==> src/rtl/clock_time_ctrl.sv <==
// 24-hour BCD time-of-day clock with a RUN/SET_HOUR/SET_MIN mode FSM,
// a one-second prescaler and a sticky hour:minute alarm.
module clock_time_ctrl #(
   parameter int unsigned TICKS_PER_SEC = 100000000
) (
   input  logic       clk,
   input  logic       reset_n,
   input  logic       mode_btn,
   input  logic       inc_btn,
   input  logic       alarm_en,
   input  logic [7:0] alarm_hour,
   input  logic [7:0] alarm_min,
   output logic [7:0] hours,
   output logic [7:0] minutes,
   output logic [7:0] seconds,
   output logic [1:0] mode,
   output logic       sec_tick,
   output logic       alarm
);

   localparam int unsigned PW = (TICKS_PER_SEC > 2) ? $clog2(TICKS_PER_SEC) : 1;
   localparam logic [PW-1:0] PRESC_MAX = PW'(TICKS_PER_SEC - 1);

   typedef enum logic [1:0] {
      RUN      = 2'd0,
      SET_HOUR = 2'd1,
      SET_MIN  = 2'd2
   } mode_e;

   mode_e         state_q, state_d;
   logic [PW-1:0] presc_q, presc_d;
   logic [7:0]    hours_q, hours_d;
   logic [7:0]    min_q, min_d;
   logic [7:0]    sec_q, sec_d;
   logic          tick_q, tick_d;
   logic          alarm_q, alarm_d;

   logic [8:0]    sec_inc, min_inc;
   logic [7:0]    hour_inc;
   logic          alarm_set;

   // Returns {carry, next} for a 00-59 BCD field.
   function automatic logic [8:0] inc_bcd60(input logic [7:0] v);
      if (v[3:0] == 4'd9) begin
         if (v[7:4] == 4'd5) return {1'b1, 8'h00};
         else                return {1'b0, v[7:4] + 4'd1, 4'd0};
      end
      return {1'b0, v[7:4], v[3:0] + 4'd1};
   endfunction

   function automatic logic [7:0] inc_bcd24(input logic [7:0] v);
      if (v == 8'h23)        return 8'h00;
      if (v[3:0] == 4'd9)    return {v[7:4] + 4'd1, 4'd0};
      return {v[7:4], v[3:0] + 4'd1};
   endfunction

   assign sec_inc  = inc_bcd60(sec_q);
   assign min_inc  = inc_bcd60(min_q);
   assign hour_inc = inc_bcd24(hours_q);

   always_comb begin
      state_d   = state_q;
      presc_d   = '0;
      hours_d   = hours_q;
      min_d     = min_q;
      sec_d     = sec_q;
      tick_d    = 1'b0;
      alarm_set = 1'b0;
      case (state_q)
         RUN: begin
            if (presc_q == PRESC_MAX) begin
               tick_d = 1'b1;
               sec_d  = sec_inc[7:0];
               if (sec_inc[8]) begin
                  min_d = min_inc[7:0];
                  if (min_inc[8]) hours_d = hour_inc;
               end
               // Compare against the post-carry time so the match lands on HH:MM:00.
               alarm_set = alarm_en && (sec_d == 8'h00) &&
                           (hours_d == alarm_hour) && (min_d == alarm_min);
            end else begin
               presc_d = presc_q + PW'(1);
            end
            if (mode_btn) begin
               state_d = SET_HOUR;
               presc_d = '0;
            end
         end
         SET_HOUR: begin
            if (mode_btn)     state_d = SET_MIN;
            else if (inc_btn) hours_d = hour_inc;
         end
         SET_MIN: begin
            if (mode_btn) begin
               state_d = RUN;
               sec_d   = 8'h00;
            end else if (inc_btn) begin
               min_d = min_inc[7:0];
            end
         end
         default: state_d = RUN;
      endcase
      if (mode_btn || inc_btn || !alarm_en) alarm_d = 1'b0;
      else                                  alarm_d = alarm_q || alarm_set;
   end

   always_ff @(posedge clk or negedge reset_n) begin
      if (!reset_n) begin
         state_q <= RUN;
         presc_q <= '0;
         hours_q <= '0;
         min_q   <= '0;
         sec_q   <= '0;
         tick_q  <= 1'b0;
         alarm_q <= 1'b0;
      end else begin
         state_q <= state_d;
         presc_q <= presc_d;
         hours_q <= hours_d;
         min_q   <= min_d;
         sec_q   <= sec_d;
         tick_q  <= tick_d;
         alarm_q <= alarm_d;
      end
   end

   assign hours    = hours_q;
   assign minutes  = min_q;
   assign seconds  = sec_q;
   assign mode     = state_q;
   assign sec_tick = tick_q;
   assign alarm    = alarm_q;

endmodule

==> config.mk <==
export PLATFORM = ihp-sg13g2
export DESIGN_NAME = clock_time_ctrl
export DESIGN_NICKNAME = d
export VERILOG_FILES = /design/src/rtl/clock_time_ctrl.sv
export SDC_FILE = /design/constraint.sdc
export NUM_CORES = 1
export LEC_CHECK = 0
export ABC_AREA = 1
export BUFFER_PORTS_ARGS = -buffer_cell sg13g2_buf_4
export CAP_MARGIN = 20
export CELL_PAD_IN_SITES_DETAIL_PLACEMENT = 2
export CELL_PAD_IN_SITES_GLOBAL_PLACEMENT = 2
export CORE_MARGIN = 22
export CORE_UTILIZATION = 37
export CTS_BUF_LIST = sg13g2_buf_2
export DETAILED_ROUTE_END_ITERATION = 12
export PLACE_DENSITY_LB_ADDON = 0.1
export RECOVER_POWER = 25
export SLEW_MARGIN = 20
export SYNTH_ARGS = -nofsm -noshare
export SYNTH_HDL_FRONTEND = slang
export SYNTH_SLANG_ARGS = --single-unit
==> constraint.sdc <==
create_clock -name clk -period 2.1 [get_ports clk]
set_input_delay 0.42 -clock clk [delete_from_list [all_inputs] [get_ports clk]]
set_output_delay 0.42 -clock clk [all_outputs]
set_load 0.02 [all_outputs]
# ---- Yosys cells after proc, flatten, opt, wreduce, memory -nomap -nowiden
# Cells that the tools add are included.
dict set report totals {
  out_inout_bits 28
  in_bits 21
  mem_bits_rw 0
  mem_count 0
  reg_bits 55
  word_cells 93
  mem_bits_ro 0
  latch_bits 0
}
dict set report op_classes {
  n_mux 45
  bitwise_logic 0
  div 0
  n_mul 0
  order_cmp 0
  shift 0
  n_reduce_logical 15
  eq_ne 19
  addsub 7
}
# op n
set ops {}
lappend ops {{$mux W8} 19}
lappend ops {{$mux W27} 3}
lappend ops {{$mux W9} 6}
lappend ops {{$pmux W8 S2} 3}
lappend ops {{$add A27 B1 Y27 const B} 1}
lappend ops {{$eq A27 B27 Y1 const B} 1}
lappend ops {{$add A4 B1 Y4 const B} 6}
lappend ops {{$eq A8 B8 Y1} 2}
lappend ops {{$ne A2 B2 Y1 const B} 8}
lappend ops {{$eq A4 B4 Y1 const B} 3}
lappend ops {{$mux W1} 10}
lappend ops {{$eq A4 B3 Y1 const B} 2}
lappend ops {{$eq A8 B6 Y1 const B} 1}
lappend ops {{$logic_not A8 Y1} 1}
lappend ops {{$reduce_and A4 Y1} 2}
lappend ops {{$mux W2} 3}
lappend ops {{$pmux W2 S3} 1}
lappend ops {{$reduce_and A3 Y1} 2}
lappend ops {{$reduce_bool A2 Y1} 2}
lappend ops {{$logic_and A1 B1 Y1} 3}
lappend ops {{$logic_or A1 B1 Y1} 3}
lappend ops {{$eq A2 B1 Y1 const B} 1}
lappend ops {{$eq A2 B2 Y1 const B} 1}
lappend ops {{$logic_not A2 Y1} 1}
lappend ops {{$logic_not A1 Y1} 1}

# ---- Longest topological paths before layout
# Gate-level depths: netlist (run 1).
dict set report logic_depth {
  ltp_word 16
  mapped_depth 16
  mapped_depth_nobuf 16
}

# ---- Worst setup path after synthesis (run 1)
# OpenSTA, ideal clock, no wires.
dict set report synth_timing {
  path_kind {reg-to-reg}
  from {register sec_q[0], in the netlist seconds[0]}
  to {register alarm_q, in the netlist alarm}
  setup_time_ns 0.124
  t_arrival_ns 1.545
  required_ns 1.976
  path_buffers 0
  synth_period_minus_slack_ns 1.669
  setup_slack_ns 0.431
  stages_incl_launch_ff 12
  path_cell_list {dfrbpq_1 nand2_2 inv_2 nand3_1 nor3_2 nand2_2 o21ai_1 xor2_1 nand2_1 nor3_1 nand2_1 a21oi_1}
}
dict set report synth_via {
  elab_chain_len 13
  elab_cells_between_ends 20
  cone_classes {add/sub (1); eq/ne (3); mux (11); reduce/logical (5)}
}
# element line
set synth_lines {}
lappend synth_lines {{start, declared} 34} ;# logic [7:0] sec_q, sec_d;
lappend synth_lines {{start signal, assigned} 113} ;# sec_q <= '0;
lappend synth_lines {{start signal, assigned} 121} ;# sec_q <= sec_d;
lappend synth_lines {{$eq A4 B4 Y1} 44} ;# if (v[3:0] == 4'd9) begin
lappend synth_lines {{$mux W1} 44}
lappend synth_lines {{$mux W9 *} 48} ;# return {1'b0, v[7:4], v[3:0] + 4'd1};
lappend synth_lines {{$mux W8} 74} ;# if (sec_inc[8]) begin
lappend synth_lines {{$mux W8} 71} ;# if (presc_q == PRESC_MAX) begin
lappend synth_lines {{$mux W8} 69} ;# case (state_q)
lappend synth_lines {{$eq A8 B8 Y1} 80} ;# (hours_d == alarm_hour) && (min_d == alarm_min);
lappend synth_lines {{$logic_and A1 B1 Y1} 79} ;# alarm_set = alarm_en && (sec_d == 8'h00) &&
lappend synth_lines {{$logic_and A1 B1 Y1 *} 80}
lappend synth_lines {{$mux W1 *} 71}
lappend synth_lines {{$mux W1 *} 69}
lappend synth_lines {{$logic_or A1 B1 Y1 *} 104} ;# else alarm_d = alarm_q || alarm_set;
lappend synth_lines {{$mux W1 *} 103} ;# if (mode_btn || inc_btn || !alarm_en) alarm_d = 1'b0;
lappend synth_lines {{named net alarm_d} 36} ;# logic alarm_q, alarm_d;
lappend synth_lines {{end signal, assigned} 123} ;# alarm_q <= alarm_d;
lappend synth_lines {{end, declared} 36}
# The timed path passes the listed nets; every way through them passes the cells marked *. The select of a mux whose other input is x is not followed.
# A chain may end at the register's enable or synchronous reset.

# ---- Worst setup path in the final report (run 1)
dict set report layout_timing {
  from {register presc_q[1]}
  to {register min_q[2], in the netlist minutes[2]}
}
dict set report layout_via {
  elab_chain_len 3
}
# element line
set layout_lines {}
lappend layout_lines {{start, declared} 31} ;# logic [PW-1:0] presc_q, presc_d;
lappend layout_lines {{start signal, assigned} 118} ;# presc_q <= presc_d;
lappend layout_lines {{$eq A27 B27 Y1} 71}
lappend layout_lines {{$ne A2 B2 Y1 (no source line)} --}
lappend layout_lines {{$reduce_and A4 Y1 (no source line)} --}
lappend layout_lines {{end signal, assigned} 120} ;# min_q <= min_d;
lappend layout_lines {{end, declared} 33} ;# logic [7:0] min_q, min_d;
# No other way between the ends.

==> results.md, run 1 <==
* First-pass GRT wire length at around 22000 um
* TritonCTS buffer count at 9
* I/O Pins at 49
* Vias at 2999
* Setup tns final at 0 ps
* Nature of the critical path startpoint: register
* Vias in the first global route at 3342
* Status: finished, final reports clean
* Critical-path maximum fanout at 6
* Worst skew pair latency at ~270 ps
* Max Cap Viol at 0
* Clk slew on worst S/H paths at about 90 ps
* # DRC at 0
* Initial antenna violation count at 0
* Number of port buffers at 48
* Slew headroom at 86.4%
* Netlist cell types at 27
* Sequential area share after synthesis at 45.5%
* Final setup fails at 0
* Initial Util at 37.6%
* Critical path's slowest cell: o21ai_1
* Synthesis Warnings at 1
* Post-synth net total at between 400 and 500
* Taps Inserted at 0
* Fin util at 43.5%
* H-Tree Level Count at 3
* Die width at 170 um
* Root buffer cell: buf_2
* Critical Path RT at roughly 2300 ps
* Share of layout cells above drive strength 1 at 15.4%
* ANT cells at 0
* Routed Antenna Nets at 0
* Pin count of the biggest net entering global routing at 9
* Metal2 WL at approximately 8000 um
* CTS tree: built
* Total power at around 3.1 mW
* Hold-fix buffers at CTS at 0
* Fmax at approximately 540 MHz
* Nets@finish at between 500 and 600
* Cell Rows at 33
* DR vias/cell at 5.79
* Slew Limit Fails at 0
* Final hold violation count at 0
* Core ar. at between 15000 and 20000 um2
* Number of DRC markers in iteration 0 at 88
* PwrDens at between 400 and 500 nW/um2
* Die H at ~170 um
* First-pass DRT Iterations at 4
* Mapped cell area at 5920 um2
* Metal4 wire len at roughly 130 um
* Final setup skew at between 15 and 20 ps
* Max-fanout violation count at 0
* WL/cell at about 26 um
* RSZ-0062 raised after global routing: no
* Clk buf depth at 2
* GRT overflow at 0
* Crit. End Element: register
* WP data arrival at 2020 ps
* WL final at between 10000 and 15000 um
* Hpwl dp at roughly 11000 um
* Critical-path cell list: nand3_1 -> nor3_2 -> nand2_1 -> nor2b_2 -> nand2_2 -> nor3_2 -> nand2_2 -> o21ai_1 -> buf_1 -> nand2_1 -> o21ai_1
* Synth-to-Final Area Change at 15.6%
* Final min period at 1870 ps
* Flop and latch count out of synthesis at 55
* Cell family with most CP delay: simple AND/OR/NAND/NOR gates
* Crit Path Category: register to register
* HP Class: register to register
* Worst IR Drop VDD at between 4000 and 5000 uV
* WP buf/inv at 1
* DIE AREA at slightly below 30000 um2
* Metal3 wire length at 5400 um
* Slowest stage delay, CP at ~290 ps
* Placer Congestion at 0.509
* Worst-Margin Slew at between 300 and 400 ps
* Syn_area_per_cell at 13.5 um2
* Filler cells at 1095
* Gr usage total at 6.56%
* Cells after Synth at 440
* Pleak at between 500 and 600 nW
* # clock sinks at 55
* Crit share post-route at about nine tenths
* R2r setup slk at 230 ps
[cells by family (layout without fill, tap and decap cells)]
| group | after synthesis | in the layout | synth area share [%] |
|---|---|---|---|
| flops | 55 | 55 | 45.5 |
| buf+inv | 66 | 144 | 6.32 |
| simple gates | 246 | 246 | 34.9 |
| compound gates | 53 | 53 | 8.34 |
| xor+xnor | 19 | 19 | 4.66 |
| mux | 1 | 1 | 0.307 |
[synth_stat cells (all sizes together)]
cell type	instances	area share, %
a221oi	1	0.25
nor3	37	6.5
inv	63	5.9
nand2	96	12
nand2b	9	1.4
mux2	1	0.31
a22oi	1	0.18
xor2	5	1.2
and2	1	0.15
nor2	60	7.5
o21ai	29	4.4
xnor2	14	3.4
a21oi	22	3.5
nor2b	6	1.0
nand3	24	3.7
nand4	6	1.1
buf	3	0.43
nor4	5	0.92
and3	2	0.43
dfrbpq	55	46
[final timing paths]
check,endpoint,cells past startpoint,from
min in group asynchronous,minutes[0],1,reset_n
max in group asynchronous,presc_q[24],3,reset_n
min,presc_q[0],1,presc_q[0]
max,minutes[2],11,presc_q[1]
max reg2reg,minutes[2],11,presc_q[1]
min reg2reg,presc_q[0],1,presc_q[0]
[metrics by stage]
stage          std cells  hold WS [ps]  setup WS (ps)  area [um2]
2_1_floorplan        440           259            431        5920
3_3_place_gp         508           271            243        6760
3_5_place_dp         508           282            163        6760
4_1_cts              518           306            130        6850
5_1_grt              518           292           1.91        6840
6_report             518           301            234        6840
[cell usage in the layout, fill, tap and decap left out, types with 10 or more instances in the layout]
master,count
inv_1,61
buf_4,47
o21ai_1,29
nor2_1,56
xnor2_1,14
a21oi_1,21
buf_1,23
buf_2,10
dfrbpq_1,54
nor3_1,30
nand2_1,91
nand3_1,24
[report_power, final]
| part | internal, mW | switching, mW | total (mW) |
|---|---|---|---|
| registers | 1.64 | 0.158 | 1.79 |
| logic | 0.432 | 0.585 | 1.02 |
| clock network | 0.0874 | 0.221 | 0.308 |
[area by class of cell]
type                    count  area, um2  area share [%]
multi-input cells         319       2850            41.7
flip-flops and latches     55       2700            39.4
repair buffers             71        858            12.5
inverters                  63        348            5.09
clock buffers               9       81.6            1.19
clock inverters             1       5.44          0.0795
[per-layer routing]
layer / global-route usage (%) / vias to the layer above / share of wire, %
Metal1: - / 1620 / -
Metal3: 9.38 / 23 / 40
Metal4: 0 / 0 / 0.93
Metal2: 17.9 / 1356 / 59
Metal5: 0 / - / 0
[worst reg2reg max path: cells and delay by family (launching register included)]
kind / cells / stage delay, ps
simple gates: 8 / 980
compound gates: 2 / 330
buf+inv: 1 / 210
flops: 1 / 220
[sequential cells by signal (all words and copies together), names as in the netlist]
name      count
presc_q      27
sec_tick      1
hours         8
mode          2
seconds       8
minutes       8
alarm         1
[timing repair]
item / in CTS / in global routing
resized for setup: 0 / 2
setup buffers: 0 / 0
setup endpoints to repair: 0 / 1
Note: power is estimated with default switching activity, not from simulation.
==> inputs of run 2 (changes only) <==
- CORE_UTILIZATION: 37 -> 36
- CTS_BUF_LIST: sg13g2_buf_2 -> sg13g2_buf_16
==> run 2 against run 1 <==
Net effect: combinational power is essentially flat; maximum frequency increased by 0.89%; clock-buffer cell count is the same; highest routed layer is now Metal5; clock skew shrank 14 ps; core utilization is 2.1 points higher; largest cell class unchanged.
==> results.md, run 2 (synthesized netlist as in run 1, its figures left out) <==
* Placed cells at 510 (+0.39%)
* Crit Path Category: register to register
* Core ar. at 15900 um2 (+1.1%)
* Multi-input gate area at 2850 um2 (unchanged)
* Worst IR Drop VDD at 8230 uV (+92%)
* Area after DPL at 6780 um2 (+0.27%)
* Commonest non-fill, non-tap cells in the layout: nand2_1 (91), inv_1 (61), nor2_1 (56), dfrbpq_1 (55), buf_4 (48)
* Crit. End Element: register
* Final instance area at 7250 um2 (+5.9%)
* Die H at 172 um (+1.0%)
* Number of port buffers at 48 (unchanged)
* Hpwl dp at 10900 um (-2.5%)
* Die width at 172 um (+1.0%)
* Final hold violation count at 0 (unchanged)
* DR vias/cell at 5.75 (-0.68%)
* TritonCTS buffer count at 9 (unchanged)
* Synth-to-Final Area Change at 22.5%
* Slowest stage delay, CP at 250 ps (-40 ps)
* Worst-Margin Slew at 336 ps (-4.45 ps)
* RSZ-0062 raised after global routing: no
* Taps Inserted at 0 (unchanged)
* Critical-path maximum fanout at 6 (unchanged)
* Pin count of the biggest net entering global routing at 9 (unchanged)
* # DRC at 0 (unchanged)
* Vias at 3036 (+1.2%)
* Reg area at 2690 um2 (about the same)
* Routed Antenna Nets at 0 (unchanged)
* Gr usage total at 6.54% (-0.020 points)
* Clk slew on worst S/H paths at 20 ps (-70 ps)
* Setup tns final at 0 ps (unchanged)
* First-pass GRT wire length at 21900 um (+0.40%)
* WP data arrival at 1900 ps (-120 ps)
* Final setup fails at 0 (unchanged)
* HP Start: presc_q[0]
* WL final at 13600 um (+1.0%)
* ANT cells at 0 (unchanged)
* Final Non-Filler Cells at 528 (+1.9%)
* Worst R2R Start: presc_q[0]
* # clock sinks at 55 (unchanged)
* First-pass DRT Iterations at 4 (unchanged)
* Slew headroom at 86.6% (+0.18 points)
* Worst skew pair latency at 160 ps (-110 ps)
* Cell Rows at 33 (unchanged)
* Pleak at 560 nW (-1.1%)
* Largest register FFs at 27 (unchanged)
* Filler cells at 1100 (+0.46%)
* Final min period at 1850 ps (-16.5 ps)
* Critical path's slowest cell: nand4_1
* Initial antenna violation count at 0 (unchanged)
* Crit share post-route at 88.1% (-0.79 points)
* HP Class: register to register
* Vias in the first global route at 3372 (+0.90%)
* CP most frequent cell: nor3_2
* Number of DRC markers in iteration 0 at 117 (+33%)
* PwrDens at 519 nW/um2 (+14%)
* I/O Pins at 49 (unchanged)
* WP buf/inv at 2 (+1)
* Critical Path RT at 2150 ps (-100 ps)
* Critical-path cell list: nand3_1 -> nor3_2 -> nand4_1 -> nor3_2 -> nand4_1 -> nor3_2 -> buf_2 -> inv_2 -> nor3_2 -> nor2_1 -> nor2_2
* Status: finished, final reports clean
* DIE AREA at 29700 um2 (+2.1%)
* Clk buf depth at 2 (unchanged)
* WL/cell at 25.8 um (-0.88%)
* Max-fanout violation count at 0 (unchanged)
* Most common cell after layout, fill and taps aside: nand2_1
* Final setup skew at 1.97 ps (-14.2 ps)
* Initial Util at 37.2% (-0.42 points)
* Largest reg by FF count: presc_q
* Share of layout cells above drive strength 1 at 15.3% (-0.10 points)
* H-Tree Level Count at 3 (unchanged)
* Nets@finish at 550 (+1.9%)
* Slew Limit Fails at 0 (unchanged)
* Crit path from: presc_q[0]
* Root buffer cell: buf_16
* Cell family with most CP delay: simple AND/OR/NAND/NOR gates
* GRT overflow at 0 (unchanged)
* Placer Congestion at 0.509 (unchanged)
* CTS tree: built
* Nature of the critical path startpoint: register
* Max Cap Viol at 0 (unchanged)
* Fmax at 541 MHz (+0.89%)
* Hold-fix buffers at CTS at 0 (unchanged)
## run 2: cell count changes in the layout (fill, tap and decap cells not counted)
cell      delta
buf_16       +9
dfrbpq_1     +1
buf_2        -8
buf_4        +1
buf_1        +8
dfrbpq_2     -1
## run 2: layer usage
layer | wire length [um] | vias up | track usage [%]
Metal5 | 7 | - | 0
Metal4 | 133 | 2 | 0
Metal3 | 5190 | 19 | 9.04
Metal2 | 8300 | 1373 | 18.2
Metal1 | - | 1642 | -
## run 2: worst paths after layout
check | cells past startpoint | end | slack (ps)
worst max-delay path | 11 | presc_q[22] | 250
worst min-delay path | 1 | presc_q[0] | 300
worst max register to register | 11 | presc_q[22] | 250
worst min register to register | 1 | presc_q[0] | 300
max in group asynchronous | 3 | seconds[6] | 890
min in group asynchronous | 1 | hours[2] | 570
## run 2: area by class of cell
class / count / share of cell area, %
flip-flops and latches: 55 / 37.2
inverters: 63 / 4.80
clock inverters: 1 / 0.0751
multi-input cells: 319 / 39.4
clock buffers: 9 / 5.63
repair buffers: 81 / 13.0
## run 2: where the power goes
part	total [mW]	internal (mW)	switching [mW]
clock	0.935	0.625	0.310
combinational	1.01	0.432	0.582
sequential	1.81	1.66	0.154
## run 2: repair_timing
| item | in CTS | in global routing |
|---|---|---|
| gates resized for setup | 0 | 1 |
| setup endpoints to repair | 0 | 3 |
| setup buffers | 0 | 8 |
## run 2: metrics by stage
step                utilization [%]  power, mW  hold slack, ps  setup WS (ps)
detailed placement             42.5       2.86             289            139
floorplan                         -       2.40             259            431
CTS                            45.1       3.80             296            128
global placement               42.5       2.83             270            203
finish                         45.5       3.76             296            250
global route                   45.5       3.97             317           7.24
==> inputs of run 3 (changes only) <==
- CORE_UTILIZATION: 36 -> 33
- RECOVER_POWER: 25 -> not set
- clock period: 2.1 -> 1.6 ns (I/O delays scaled with it)
==> run 3 against run 2 <==
Net effect: the flow now finishes with violations (setup timing); first-iteration DRC count down 23%; clock-buffer cell count unchanged; final area up 9.4%; core utilization down 0.60 points; critical path depth up 2; non-clock buffer count up 39; die area up 6.7%; register-to-register slack worse by 250 ps; combinational power up 56%; sequential cell count unchanged; sequential share of layout area down 3.1 points.
==> results.md, run 3 (synthesized netlist as in run 1, its figures left out) <==
* Crit. End Element: register
* Gr usage total at 6.39% (-0.15 points)
* Worst skew pair latency at 170 ps (about the same)
* Number of DRC markers in iteration 0 at 90 (-23%)
* Worst IR Drop VDD at 13000 uV (+58%)
* Total power at 5.16 mW (+37%)
* Final setup skew at 4.00 ps (+2.02 ps)
* I/O Pins at 49 (unchanged)
* Final setup fails at 1 (+1)
* CTS tree: built
* Critical-path maximum fanout at 4 (-2)
* Critical-path cell list: buf_1 -> nand2_2 -> xnor2_1 -> nand2_1 -> o21ai_1 -> nand3_1 -> nor2_1 -> nand2_2 -> nor2_1 -> nand2_1 -> nor3_2 -> nand2_1 -> a21oi_1
* Hpwl dp at 11800 um (+8.4%)
* Critical path's slowest cell: dfrbpq_1
* Routed Antenna Nets at 0 (unchanged)
* Setup WS post-layout at -0.172 ps (-251 ps)
* Crit share post-route at 100% (+12 points)
* Die H at 178 um (+3.3%)
* Slew Limit Fails at 0 (unchanged)
* Fmax at 625 MHz (+16%)
* Final hold violation count at 0 (unchanged)
* Slowest stage delay, CP at 190 ps (-60 ps)
* Worst hold endpoint: presc_q[24]
* HP Class: register to register
* Placed cells at 541 (+6.1%)
* Clk slew on worst S/H paths at 30 ps (about the same)
* Nature of the critical path startpoint: register
* Cell Rows at 35 (+6.1%)
* Clk buf depth at 2 (unchanged)
* Hold depth at 2 (+1)
* Core ar. at 17700 um2 (+11%)
* Largest register FFs at 27 (unchanged)
* Status: complete, but fails checks
* Filler cells at 1217 (+11%)
* Critical Path RT at 1640 ps (-510 ps)
* Slew headroom at 83.6% (-3.0 points)
* Initial antenna violation count at 0 (unchanged)
* Most common cell after layout, fill and taps aside: nand2_1
* Final min period at 1600 ps (-249 ps)
* Multi-input gate area at 3000 um2 (+5.1%)
* # clock sinks at 55 (unchanged)
* Reg area at 2700 um2 (+0.20%)
* Metal4 wire len at 59 um (-56%)
* RR Endpoint: alarm
* DIE AREA at 31700 um2 (+6.7%)
* Max-fanout violation count at 0 (unchanged)
* Worst R2R Path Depth at 13 (+2)
* WL/cell at 25.6 um (-0.81%)
* Worst R2R Start: seconds[1]
* Largest reg by FF count: presc_q
* PwrDens at 650 nW/um2 (+25%)
* WP data arrival at 1640 ps (-260 ps)
* Number of port buffers at 48 (unchanged)
* CP most frequent cell: nand2_1
* First-pass DRT Iterations at 4 (unchanged)
* Pin count of the biggest net entering global routing at 9 (unchanged)
* DR vias/cell at 5.54 (-3.6%)
* Worst-Margin Slew at 410 ps (+74.5 ps)
* TritonCTS buffer count at 9 (unchanged)
* WHS at 299 ps (+3.17 ps)
* Metal3 wire length at 5870 um (+13%)
* Placer Congestion at 0.511 (+0.45%)
* R2r setup slk at -0.2 ps (-250 ps)
* # DRC at 0 (unchanged)
* H-Tree Level Count at 3 (unchanged)
* Final Non-Filler Cells at 572 (+8.3%)
* Hold-fix buffers at CTS at 0 (unchanged)
* Vias in the first global route at 3574 (+6.0%)
* Initial Util at 33.5% (-3.6 points)
* Commonest non-fill, non-tap cells in the layout: nand2_1 (79), inv_1 (64), dfrbpq_1 (52), buf_4 (50), buf_1 (48)
* Pleak at 636 nW (+14%)
* Nets@finish at 589 (+7.1%)
* Max Cap Viol at 0 (unchanged)
* Die width at 178 um (+3.3%)
* RSZ-0062 raised after global routing: yes
* HP Start: presc_q[24]
* First-pass GRT wire length at 23100 um (+5.2%)
* Failing checks: setup timing
* GRT overflow at 0 (unchanged)
* Vias at 3171 (+4.4%)
* Synth-to-Final Area Change at 34.0%
* Root buffer cell: buf_16
* Crit Path Category: register to register
* WL final at 14700 um (+7.5%)
* Taps Inserted at 0 (unchanged)
* Metal2 WL at 8720 um (+5.1%)
* ANT cells at 0 (unchanged)
* Share of layout cells above drive strength 1 at 24.7% (+9.3 points)
run 3: per-layer routing:
| layer | track usage (%) | share of wire (%) | vias to the layer above |
|---|---|---|---|
| Metal1 | - | - | 1726 |
| Metal2 | 17.1 | 60 | 1434 |
| Metal3 | 9.43 | 40 | 11 |
| Metal4 | 0 | 0.40 | 0 |
| Metal5 | 0 | 0 | - |
run 3: timing repair:
item	CTS	global route
pin swaps	0	16
endpoints found under the hold margin	0	0
setup endpoints to repair	1	23
setup buffers	0	16
resized for setup	3	54
run 3: how the worst max path moves through the flow:
stage                     from     to  cells past startpoint
CTS                 seconds[3]  alarm                     17
global placement    presc_q[1]  alarm                     11
global route        seconds[1]  alarm                     13
finish              seconds[1]  alarm                     13
detailed placement  presc_q[1]  alarm                     11
floorplan           seconds[0]  alarm                     13
run 3: layout make-up:
class / count / area share [%]
Multi-Input combinational cell: 319 / 37.8
Clock buffer: 9 / 5.15
Sequential cell: 55 / 34.0
Inverter: 63 / 4.58
Clock inverter: 6 / 0.412
Timing Repair Buffer: 120 / 18.0
run 3: where the power goes:
part | switching, mW | total, mW | internal (mW)
logic | 0.904 | 1.58 | 0.675
clock network | 0.427 | 1.26 | 0.830
registers | 0.142 | 2.32 | 2.18
total | 1.47 | 5.16 | 3.68
run 3: stage by stage:
stage	area (um2)	setup TNS, ps	setup slack, ps	utilization (%)
finish	7930	-0.172	-0.172	44.9
global route	7930	-1490	-174	44.9
CTS	7530	0	9.48	42.6
detailed placement	7070	-40.2	-40.2	40.1
global placement	7070	0	6.78	40.1
floorplan	5930	-4.80	-4.80	-
run 3: worst max-delay path: cells and delay by family (launching register included):
| kind | cells | cell delay, ps |
|---|---|---|
| AO/OA/AOI/OAI | 2 | 160 |
| XOR/XNOR | 1 | 160 |
| AND/OR/NAND/NOR | 9 | 800 |
| buffers and inverters | 1 | 140 |
| flip-flops | 1 | 190 |
